$ cat src/rtl/fetch_unit.sv
// Instruction fetch stage: issues word reads to the instruction bus, holds the
// fetched word across pipeline stalls, tracks branch redirects and halts on a jump to 0.
module fetch_unit #(
    parameter logic [31:0] RESET_VECTOR = 32'hBFC00000
) (
    input  logic        clk,
    input  logic        reset,
    input  logic        stall,
    input  logic        branch_taken,
    input  logic [31:0] branch_target,
    output logic [31:0] instr_address,
    output logic        instr_read,
    input  logic        instr_waitrequest,
    input  logic [31:0] instr_readdata,
    output logic [31:0] instruction_fetch,
    output logic        fetch_valid,
    output logic [31:0] program_counter_plus_four_fetch,
    output logic        HALT_fetch,
    output logic        bus_stall_request
);

    localparam int unsigned XLEN = 32;

    typedef enum logic [1:0] {
        S_FETCH  = 2'd0,
        S_HOLD   = 2'd1,
        S_HALTED = 2'd2
    } state_e;

    state_e            state_q, state_d;
    logic [XLEN-1:0]   pc_q, pc_d;
    logic [XLEN-1:0]   hold_buffer_q, hold_buffer_d;
    logic [XLEN-1:0]   redirect_target_q, redirect_target_d;
    logic              redirect_pending_q, redirect_pending_d;

    logic [XLEN-1:0]   pc_plus4;
    logic [XLEN-1:0]   target_aligned;
    logic [XLEN-1:0]   load_addr;
    logic              load_pc;
    logic              accept;

    assign pc_plus4       = pc_q + XLEN'(4);
    assign target_aligned = branch_target & ~XLEN'(3);

    // The bus is only driven while out of reset so an in-flight read is dropped at once.
    assign instr_read = reset && (state_q == S_FETCH);
    assign accept     = instr_read && !instr_waitrequest;

    // Next-state: decide whether the pc is reloaded and from where.
    always_comb begin
        state_d            = state_q;
        pc_d               = pc_q;
        hold_buffer_d      = hold_buffer_q;
        redirect_target_d  = redirect_target_q;
        redirect_pending_d = redirect_pending_q;
        load_pc            = 1'b0;
        load_addr          = pc_plus4;

        case (state_q)
            S_FETCH: begin
                if (instr_waitrequest) begin
                    if (branch_taken && !stall) begin
                        redirect_pending_d = 1'b1;
                        redirect_target_d  = target_aligned;
                    end
                end else if (redirect_pending_q) begin
                    load_pc            = 1'b1;
                    load_addr          = redirect_target_q;
                    redirect_pending_d = 1'b0;
                end else if (stall) begin
                    hold_buffer_d = instr_readdata;
                    state_d       = S_HOLD;
                end else begin
                    load_pc   = 1'b1;
                    load_addr = branch_taken ? target_aligned : pc_plus4;
                end
            end
            S_HOLD: begin
                if (!stall) begin
                    load_pc   = 1'b1;
                    load_addr = branch_taken ? target_aligned : pc_plus4;
                end
            end
            default: ;
        endcase

        // Address 0 is the halt marker and is never fetched.
        if (load_pc) begin
            pc_d    = load_addr;
            state_d = (load_addr == '0) ? S_HALTED : S_FETCH;
        end
    end

    always_ff @(posedge clk or negedge reset) begin
        if (!reset) begin
            state_q            <= S_FETCH;
            pc_q               <= RESET_VECTOR;
            hold_buffer_q      <= '0;
            redirect_target_q  <= '0;
            redirect_pending_q <= 1'b0;
        end else begin
            state_q            <= state_d;
            pc_q               <= pc_d;
            hold_buffer_q      <= hold_buffer_d;
            redirect_target_q  <= redirect_target_d;
            redirect_pending_q <= redirect_pending_d;
        end
    end

    // Accepted data goes straight to decode unless it belongs to a squashed path.
    assign fetch_valid       = (accept && !redirect_pending_q) || (state_q == S_HOLD);
    assign instruction_fetch = (state_q == S_HOLD) ? hold_buffer_q : instr_readdata;
    assign instr_address     = pc_q;
    assign program_counter_plus_four_fetch = pc_plus4;
    assign HALT_fetch        = (state_q == S_HALTED);
    assign bus_stall_request = instr_read && instr_waitrequest;

endmodule

$ cat config.mk
export PLATFORM = asap7
export DESIGN_NAME = fetch_unit
export DESIGN_NICKNAME = d
export VERILOG_FILES = /design/src/rtl/fetch_unit.sv
export SDC_FILE = /design/constraint.sdc
export NUM_CORES = 1
export LEC_CHECK = 0
export ABC_AREA = 1
export BUFFER_PORTS_ARGS = -buffer_cell BUFx4_ASAP7_75t_R
export CAP_MARGIN = 10
export CORE_AREA = 3 3 16 16.2
export CORNER = TC
export DETAILED_ROUTE_END_ITERATION = 16
export DIE_AREA = 0 0 19 19.2
export PLACE_DENSITY_LB_ADDON = 0.12
export SLEW_MARGIN = 20
export SYNTH_ARGS = -nofsm -noshare
export SYNTH_HDL_FRONTEND = slang
export SYNTH_SLANG_ARGS = --single-unit
$ cat constraint.sdc
# times in ps, capacitances in fF
create_clock -name clk -period 660 [get_ports clk]
set_input_delay 132 -clock clk [delete_from_list [all_inputs] [get_ports clk]]
set_output_delay 132 -clock clk [all_outputs]
set_load 10 [all_outputs]
**Word level (Yosys, flattened, before mapping)**

Cells that the tools add are included.

- Reduce and logical (&&, ||, !) cells: 17
- Bitwise logic cells: 2
- Eq/ne operators: 5
- Add/subtract/negate cells: 1
- Multiplexer cells: 18

Operators by type and width:

| operator | count |
|---|---|
| $mux 32 | 5 |
| $pmux 32 s2 | 1 |
| $add 32x3->32 const B | 1 |
| $logic_not 32->1 | 1 |
| $mux 2 | 6 |
| $reduce_and 4->1 | 2 |
| $ne 2x1->1 const B | 3 |
| $logic_and 1x1->1 | 5 |
| $mux 1 | 5 |
| $reduce_bool 2->1 | 2 |
| $logic_not 1->1 | 3 |
| $reduce_and 3->1 | 1 |
| $eq 2x1->1 const B | 1 |
| $eq 2x2->1 const B | 1 |
| $logic_not 2->1 | 1 |
| $not 1->1 | 2 |
| $pmux 1 s2 | 1 |
| $reduce_and 2->1 | 1 |
| $logic_or 1x1->1 | 1 |

- Output and inout port bits: 100
- Register bits: 97

**Longest topological paths before layout**

Gate-level depths: netlist (run 1).

- Depth after elaboration: 9
- Depth in mapped cells: 14

**Worst setup path after synthesis (run 1)**

Ideal clock, no wire load.

- Path kind: register to output
- From: register pc_q[2] (netlist: instr_address[2])
- To: output program_counter_plus_four_fetch[27]
- Slack: 190.0 ps
- Arrival time: 338.0 ps
- Stages on the path, launching flop included: 10
- Buffers on the path: 1
- Cells stage by stage: DFFASRHQNx1 > BUFx6f > NOR2x2 > NAND2x2 > NOR2x2 > NAND2x1 > INVx1 > NAND2x1 > XOR2x2 > INVx1

- Cells in the longest elaborated chain, start to end: 1

RTL lines:

| item | line | text |
|---|---|---|
| from (decl) | 31 | `logic [XLEN-1:0] pc_q, pc_d;` |
| from (signal assigned) | 103 | `pc_q <= pc_d;` |
| $add 32x3->32 | 42 | `assign pc_plus4 = pc_q + XLEN'(4);` |
| to (decl) | 17 | `output logic [31:0] program_counter_plus_four_fetch,` |

No other way between the ends.

**Worst setup path after layout (run 1)**

- From: register state_q[1]
- To: output instruction_fetch[24]

- Cells in the longest elaborated chain, start to end: 2

RTL lines:

| item | line | text |
|---|---|---|
| from (decl) | 30 | `state_e state_q, state_d;` |
| from (signal assigned) | 102 | `state_q <= state_d;` |
| $eq 2x1->1 | 112 | `assign instruction_fetch = (state_q == S_HOLD) ? hold_buffer_q : instr_readdata;` |
| $mux 32 | 112 |  |
| to (decl) | 15 | `output logic [31:0] instruction_fetch,` |

No other way between the ends.

==> results of run 1 <==
==> kinds of logic after synthesis <==
kind of cell           after synthesis  synth area share
AO/OA/AOI/OAI                      203             0.213
XOR/XNOR                            17            0.0285
buffers and inverters              121            0.0748
flip-flops                          97             0.385
other                                1          0.000458
AND/OR/NAND/NOR                    309             0.299
==> state kept, by name, summed over array words and instances, names as in the netlist <==
name / flops
instr_address: 32
redirect_target_q: 30
state_q: 2
redirect_pending_q: 1
hold_buffer_q: 32
==> per-stage QoR <==
stage          area, um^2  total power [uW]  worst slack (ps)  cells
2_1_floorplan        99.7               189               190    844
3_3_place_gp          117               219               128   1078
3_5_place_dp          117               219               127   1078
4_1_cts               119               317               102   1093
5_1_grt               119               325              80.0   1093
6_report              119               316               106   1093
==> path summary, 6_finish.rpt <==
kind                            start                    end  slack, ps
min in group asynchronous       reset      hold_buffer_q[25]         78
hold / removal             state_q[1]             state_q[1]         75
max in group asynchronous       reset      instr_address[29]        396
hold reg to reg            state_q[1]             state_q[1]         75
setup reg to reg           state_q[1]             state_q[1]        238
setup / recovery           state_q[1]  instruction_fetch[24]        106
==> synth_stat cells (7+ instances only) <==
cell type / number
AO21x1: 131
BUFx2: 28
AOI22x1: 14
AND3x1: 9
DFFASRHQNx1: 97
OAI21x1: 27
INVx1: 79
NAND2x2: 7
AND2x2: 31
NAND2x1: 66
XOR2x2: 16
NOR2x1: 176
AOI21x1: 22
==> worst register-to-register path, delay by kind of cell (launching register included) <==
kind                   cells  stage delay, ps
AOI/OAI and AO/OA          4             147
buffers and inverters      3             115
DFF                        1              87
and+or+nand+nor            4              58
==> power breakdown <==
part	leakage [uW]	switching [uW]	internal [uW]
sequential	0.0186	2.45	138
clock	0.00212	56.6	45.0
combinational	0.0839	46.4	27.1
total	0.105	105	210
==> cell type report <==
class	instances	area share
Tie cell	97	0.0357
Clock buffer	14	0.0136
Sequential cell	97	0.309
Timing Repair Buffer	173	0.149
Inverter	86	0.0342
Clock inverter	1	0.000859
Multi-Input combinational cell	529	0.434
Tap cell	96	0.0236
==> metal layers <==
layer | GRT usage | wire length [um]
M3 | 0.148 | 1080
M6 | 0 | 0
M5 | 0.0325 | 147
M2 | 0.158 | 832
M4 | 0.0430 | 314
M7 | 0 | 0
==> metrics.md, run 1 <==
| Metric | Value |
|---|---|
| Outcome | `finished clean` |
| Setup bufs post-CTS | `0` |
| Dominant cells by area after synthesis | `DFFASRHQNx1 (38%), NOR2x1 (16%), AO21x1 (12%), NAND2x1 (6.0%), INVx1 (3.6%)` |
| Final min period | `554 ps` |
| I/O Pins | `169` |
| Leakage dissipation | `0.105 uW` |
| Setup-failing EPs final | `0` |
| Worst slew pin tran | `184 ps` |
| Number of buffers added to fix hold violations after cts | `0` |
| Initial DRC count | `151` |
| Cells after synthesis | `748` |
| Post-DRT Antenna Nets | `0` |
| Final hold violation count | `0` |
| CP Max Fanout | `39` |
| Via density per instance | `6.48` |
| Nets | `1062` |
| Cell Area, Synth | `95.5 um^2` |
| Grt total ovfl | `0` |
| Antenna fix cells | `0` |
| Hold Crit Class | `reg2reg` |
| Vias in the first global route | `6487` |
| FF/Latch Area | `36.8 um^2` |
| Rows | `48` |
| Most frequent cells in the layout | `NOR2x1 (176), BUFx4 (175), AO21x1 (131)` |
| Gr usage total | `0.0776` |
| Max VDD drop | `0.00107 V` |
| Flops & latches, synth | `97` |
| Clock Skew | `4.96 ps` |
| Fin crit share | `0.839` |
| Asr flop ratio synth | `1.00` |
| WHS Path Cells | `1` |
| Sink Count | `97` |
| Vias | `7088` |
| Layout fillers | `1026` |
| CP arrival | `422 ps` |
| Startpoint types | `flip-flop` |
| CTS H-tree lvls | `3` |
| Share of layout cells above drive strength 1 | `0.262` |
| First-pass GRT wire length | `3580 um` |
| Avg Synthesized Cell Area | `0.128 um^2` |
| Area leader, netlist | `DFFASRHQNx1` |
| Crit. End Element | `output pin` |
| Crit path depth | `7` |
| Die Y | `19.2 um` |
| Initial Utilization | `0.569` |
| Final GP Congestion | `0.565` |
| Max cap viols | `0` |
| Routed wire length | `2370 um` |
| Die width | `19 um` |
| Hold_ws | `74.5 ps` |
| Area growth syn-to-layout | `24.4%` |
| DR DRC count | `0` |
| WS Path Type | `reg2out` |
| Area occupied by multi-input gates | `51.6 um^2` |
| Core region area | `168 um^2` |
| Inserted Clock Buffers | `9` |
| Synth warnings | `1` |
| Most common cell after layout, fill and taps aside | `NOR2x1` |
| Hpwl dp | `1910 um` |
| CP delay by family, top | `buffers and inverters` |
| Wire per inst | `2.17 um` |
| R2r worst-path depth | `11` |
| Cell Pwr Density | `2660 nW/um^2` |
| CTS tree | `built` |
| WP data required | `528 ps` |
| Final Util | `0.708` |
| Crit path cell chain | `INVx2 > NOR2x1 > INVx2 > BUFx6f > NOR2x1 > AO21x1 > BUFx4` |
| Setup TNS | `0 ps` |
| CTS Root Cell | `BUFx4` |
| Worst-skew pair later-pin latency | `67 ps` |
| Post-synthesis cell type count | `34` |
| CP peak stage delay | `89 ps` |
| DIE AREA | `365 um^2` |
| Largest net degree at the start of global routing | `52` |
| Worst Path Buf+Inv | `4` |
| IO Port Bufs | `166` |
| CTS resizes | `0` |
| Area share of the largest cell type after synthesis | `0.385` |
| Crit-path slowest cell | `DFFASRHQNx1` |
| FMAX | `1810 MHz` |
| Slew margin rel. | `0.426` |
| Fin. max-slew vios | `0` |
| RSZ-0062 raised after global routing | `no` |
| Sequential-to-total area share from yosys stat | `0.385` |
| DR pass1 iterations | `4` |
| Clk slew on worst S/H paths | `27 ps` |
| Clock buffer depth | `2` |
| Ys flop type | `DFFASRHQNx1` |
Power figures use the tool's default switching activity.
==> run 2, diff against run 1 <==
--- a/config.mk
+++ b/config.mk
@@ -8,10 +8,10 @@
 export ABC_AREA = 1
 export BUFFER_PORTS_ARGS = -buffer_cell BUFx4_ASAP7_75t_R
 export CAP_MARGIN = 10
-export CORE_AREA = 3 3 16 16.2
+export CORE_AREA = 3 3 16.2 16.4
 export CORNER = TC
 export DETAILED_ROUTE_END_ITERATION = 16
-export DIE_AREA = 0 0 19 19.2
+export DIE_AREA = 0 0 19.2 19.4
 export PLACE_DENSITY_LB_ADDON = 0.12
 export SLEW_MARGIN = 20
 export SYNTH_ARGS = -nofsm -noshare
==> constraint.sdc (replaced) <==
# times in ps, capacitances in fF
create_clock -name clk -period 540 [get_ports clk]
set_input_delay 108 -clock clk [delete_from_list [all_inputs] [get_ports clk]]
set_output_delay 108 -clock clk [all_outputs]
set_load 10 [all_outputs]
==> run 2 against run 1 <==
- utilization decreased by 0.82 points
- via count decreased by 0.11%
- cell count increased by 0.46%
- die area increased by 2.1%
- total power increased by 23%
- routed wire length increased by 1.4%
- cell area increased by 0.49%
- worst setup slack got worse by 78 ps
- clock skew increased by 0.13 ps
- register-to-register slack got worse by 100 ps
- non-clock buffer count increased by 4
==> metrics.md, run 2 (synthesis gave the netlist of run 1 again) <==
| Metric | Value |
|---|---|
| Setup bufs post-CTS | `0` |
| CP most frequent cell | `NOR2x2` |
| R2r worst-path depth | `11` |
| Hpwl dp | `1940 um` |
| Clock Skew | `5.09 ps` |
| Final hold violation count | `0` |
| Vias in the first global route | `6485` |
| Crit path cell chain | `NOR2x2 > NAND2x2 > NOR2x2 > NAND2x1 > NOR2x1 > XOR2x2 > INVx1 > BUFx4` |
| R2r setup slk | `134 ps` |
| Worst slew pin tran | `158 ps` |
| Area growth syn-to-layout | `25.0%` |
| Setup-failing EPs final | `0` |
| Via density per instance | `6.45` |
| I/O Pins | `169` |
| Initial Utilization | `0.560` |
| Post-DRT Antenna Nets | `0` |
| Most frequent cells in the layout | `NOR2x1 (176), BUFx4 (175), AO21x1 (131)` |
| First-pass GRT wire length | `3620 um` |
| CP arrival | `404 ps` |
| Grt total ovfl | `0` |
| Leakage dissipation | `0.105 uW` |
| Slew margin rel. | `0.508` |
| Die width | `19.2 um` |
| Clock buffer depth | `2` |
| Max VDD drop | `0.00140 V` |
| Fin. max-slew vios | `0` |
| Outcome | `finished clean` |
| WP data required | `432 ps` |
| Fin crit share | `0.949` |
| Clk slew on worst S/H paths | `29 ps` |
| Number of buffers added to fix hold violations after cts | `0` |
| Initial DRC count | `83` |
| Crit. End Element | `output pin` |
| Max cap viols | `0` |
| Pwr Total | `388 uW` |
| Cell Pwr Density | `3250 nW/um^2` |
| Antenna fix cells | `0` |
| DR DRC count | `0` |
| Core region area | `171 um^2` |
| Wire per inst | `2.19 um` |
| FMAX | `1950 MHz` |
| Largest net degree at the start of global routing | `52` |
| Vias | `7080` |
| Worst-skew pair later-pin latency | `67 ps` |
| CTS H-tree lvls | `3` |
| Worst Path Buf+Inv | `2` |
| Routed wire length | `2400 um` |
| CTS resizes | `0` |
| Most common cell after layout, fill and taps aside | `NOR2x1` |
| CP peak stage delay | `96 ps` |
| Hold Crit Class | `in2async` |
| Rows | `48` |
| Setup TNS | `0 ps` |
| IO Port Bufs | `166` |
| Inserted Clock Buffers | `9` |
| Final min period | `512 ps` |
| Sink Count | `97` |
| Worst reg2reg endpoint | `state_q[1]` |
| CP delay by family, top | `simple AND/OR/NAND/NOR gates` |
| Startpoint types | `flip-flop` |
| Crit-path slowest cell | `DFFASRHQNx1` |
| Share of layout cells above drive strength 1 | `0.265` |
| CTS Root Cell | `BUFx4` |
| Die Y | `19.4 um` |
| CTS tree | `built` |
| RSZ-0062 raised after global routing | `no` |
| DR pass1 iterations | `4` |
| Nets | `1066` |
| Layout fillers | `1046` |
| Reg2reg start | `state_q[0]` |
| CP Max Fanout | `7` |
| WS Path Type | `reg2out` |
| DIE AREA | `372 um^2` |
| Final GP Congestion | `0.588` |
| Gr usage total | `0.0766` |
[run 2: cell count changes in the layout (fill, tap and decap cells not counted), sizes merged]
cell	delta
BUF	+1
INV	+3
CKINVDC	+1
[run 2: stage by stage]
stage                     instances  area [um^2]  utilization  hold WS, ps  setup slack (ps)
final                          1098          119        0.699         34.7              27.7
after detailed placement       1082          117        0.688         73.7              96.1
after CTS                      1098          119        0.699         32.2              28.1
after global routing           1098          119        0.699         29.2              11.6
after global placement         1082          117        0.688         73.8               101
after floorplan                 844         99.7            -         68.7              94.0
[run 2: per-layer routing]
metal / track usage / routed length, um
M2: 0.157 / 861
M3: 0.148 / 1100
M4: 0.0431 / 319
M5: 0.0279 / 124
M6: 0 / 0
M7: 0 / 0
[run 2: report_power, final]
| group | switching [uW] | leakage, uW | internal [uW] | total [uW] |
|---|---|---|---|---|
| registers | 2.97 | 0.0186 | 169 | 172 |
| logic | 56.8 | 0.0846 | 33.3 | 90.2 |
| clock network | 75.7 | 0.00216 | 50.3 | 126 |
| total | 135 | 0.105 | 252 | 388 |
[run 2: worst max-delay path by stage]
| stage | slack, ps | start | cells after the start | endpoint |
|---|---|---|---|---|
| 6_report | 28 | instr_address[2] | 8 | program_counter_plus_four_fetch[25] |
| 5_1_grt | 12 | instr_address[2] | 8 | program_counter_plus_four_fetch[25] |
| 4_1_cts | 28 | instr_address[2] | 8 | program_counter_plus_four_fetch[25] |
| 3_5_place_dp | 96 | branch_taken | 13 | state_q[1] |
| 3_3_place_gp | 101 | branch_taken | 13 | state_q[1] |
| 2_1_floorplan | 94 | instr_address[2] | 9 | program_counter_plus_four_fetch[27] |
[run 2: area by class of cell]
| cell class | count | area [um^2] | share of cell area |
|---|---|---|---|
| flip-flops and latches | 97 | 36.8 | 0.308 |
| well taps | 96 | 2.80 | 0.0234 |
| inverters | 86 | 4.07 | 0.0341 |
| clock inverters | 5 | 0.627 | 0.00525 |
| multi-input cells | 529 | 51.6 | 0.432 |
| repair buffers | 177 | 18.0 | 0.151 |
| tie cells | 97 | 4.24 | 0.0355 |
| clock buffers | 11 | 1.33 | 0.0111 |
==> run 3, diff against run 2 <==
--- a/config.mk
+++ b/config.mk
@@ -6,6 +6,7 @@
 export NUM_CORES = 1
 export LEC_CHECK = 0
 export ABC_AREA = 1
+export ABC_CLOCK_PERIOD_IN_PS = 540
 export BUFFER_PORTS_ARGS = -buffer_cell BUFx4_ASAP7_75t_R
 export CAP_MARGIN = 10
 export CORE_AREA = 3 3 16.2 16.4
==> constraint.sdc (replaced) <==
# times in ps, capacitances in fF
create_clock -name clk -period 540 [get_ports clk]
set_input_delay 54 -clock clk [delete_from_list [all_inputs] [get_ports clk]]
set_output_delay 54 -clock clk [all_outputs]
set_load 10 [all_outputs]
==> run 3 against run 2 <==
- clock power about the same
- routed wire length is 0.92% lower
- critical path depth grew 1
- combinational power about the same
- first-iteration DRC count up 49%
==> metrics.md, run 3 (synthesis gave the netlist of run 1 again) <==
| Metric | Value |
|---|---|
| Most common cell after layout, fill and taps aside | `NOR2x1` |
| Gr usage total | `0.0756` |
| CP arrival | `401 ps` |
| RSZ-0062 raised after global routing | `no` |
| Crit path cell chain | `NOR2x2 > NAND2x2 > NOR2x2 > NAND2x1 > INVx1 > NAND2x1 > XOR2x2 > INVx1 > BUFx4` |
| Startpoint types | `flip-flop` |
| Number of buffers added to fix hold violations after cts | `1` |
| CTS H-tree lvls | `3` |
| CP delay by family, top | `simple AND/OR/NAND/NOR gates` |
| Vias in the first global route | `6486` |
| Inserted Clock Buffers | `9` |
| R2r worst-path depth | `11` |
| Final GP Congestion | `0.589` |
| Fin. max-slew vios | `0` |
| Hpwl dp | `1900 um` |
| Fin crit share | `0.842` |
| Final Util | `0.697` |
| Max VDD drop | `0.00128 V` |
| Grt total ovfl | `0` |
| Largest net degree at the start of global routing | `65` |
| WS Path Type | `reg2out` |
| Most frequent cells in the layout | `NOR2x1 (176), BUFx4 (175), AO21x1 (131)` |
| CP peak stage delay | `95 ps` |
| Sink Count | `97` |
| Clock Skew | `5.16 ps` |
| Final hold violation count | `0` |
| CTS tree | `built` |
| CP Launch Point | `instr_address[2]` |
| Area growth syn-to-layout | `24.6%` |
| Core region area | `171 um^2` |
| I/O Pins | `169` |
| Placed cell count | `1079` |
| CTS Root Cell | `BUFx4` |
| Via density per instance | `6.54` |
| Hold Crit Class | `in2async` |
| Clock buffer depth | `2` |
| IO Port Bufs | `166` |
| Max cap viols | `0` |
| Die Y | `19.4 um` |
| CP Max Fanout | `7` |
| Worst Path Buf+Inv | `3` |
| Setup TNS | `0 ps` |
| Antenna fix cells | `0` |
| Wire per inst | `2.17 um` |
| Vias | `7167` |
| DIE AREA | `372 um^2` |
| Outcome | `finished clean` |
| Worst reg2reg endpoint | `state_q[1]` |
| Routed wire length | `2380 um` |
| Setup bufs post-CTS | `0` |
| Leakage dissipation | `0.105 uW` |
| Nets | `1064` |
| Initial DRC count | `124` |
| Share of layout cells above drive strength 1 | `0.264` |
| Slew margin rel. | `0.409` |
| R2r setup slk | `118 ps` |
| Reg2reg start | `redirect_pending_q` |
| Cell Pwr Density | `3240 nW/um^2` |
| DR DRC count | `0` |
| Hold_ws | `10.8 ps` |
| Rows | `48` |
| WP data required | `486 ps` |
| DR pass1 iterations | `4` |
| CTS resizes | `0` |
| Clk slew on worst S/H paths | `29 ps` |
| Final min period | `455 ps` |
| FMAX | `2200 MHz` |
| Die width | `19.2 um` |
| Post-DRT Antenna Nets | `0` |
| Crit-path slowest cell | `DFFASRHQNx1` |
| Crit path depth | `9` |
| Final cell count without fillers | `1096` |
| Crit. End Element | `output pin` |
| Initial Utilization | `0.560` |
| Setup-failing EPs final | `0` |
| First-pass GRT wire length | `3580 um` |
| Worst-skew pair later-pin latency | `67 ps` |
| Worst slew pin tran | `189 ps` |
run 3: cell types whose count changed in the layout (fill, tap and decap cells not counted):
cell,previous run,this run
INVx3,4,2
CKINVDCx5p33,1,0
BUFx3,9,6
BUFx10,2,1
BUFx2,0,3
BUFx8,0,1
INVx6,1,2
run 3: layout make-up:
cell class,instances,area (um^2)
timing repair buffer,175,17.8
multi-input combinational,529,51.6
tap,96,2.80
inverter,86,4.07
fill,1005,51.7
sequential,97,36.8
clock inverter,3,0.277
clock buffer,13,1.44
tie,97,4.24
run 3: worst max path at each step:
stage	endpoint	slack, ps
finish	program_counter_plus_four_fetch[27]	85
global route	program_counter_plus_four_fetch[25]	67
CTS	program_counter_plus_four_fetch[25]	83
detailed placement	state_q[1]	128
global placement	state_q[1]	128
floorplan	state_q[1]	128
run 3: per-layer routing:
layer  wire length [um]  track usage  vias to the layer above
M1                    -            -                     2771
M2                  844        0.157                     3854
M3                 1090        0.144                      438
M4                  328       0.0411                      104
M5                  121       0.0287                        0
M6                    0            0                        0
M7                    0            0                        -
run 3: stage by stage:
stage          power (uW)  setup WS, ps  instance area [um^2]
6_report              386          85.1                   119
5_1_grt               397          67.5                   119
4_1_cts               388          82.9                   119
3_3_place_gp          268           128                   117
2_1_floorplan         231           128                  99.7
3_5_place_dp          268           128                   117
run 3: report_power, final:
group          switching (uW)  internal, uW  leakage, uW
registers                2.95           169       0.0186
logic                    56.9          33.3       0.0841
clock network            73.2          50.7      0.00209
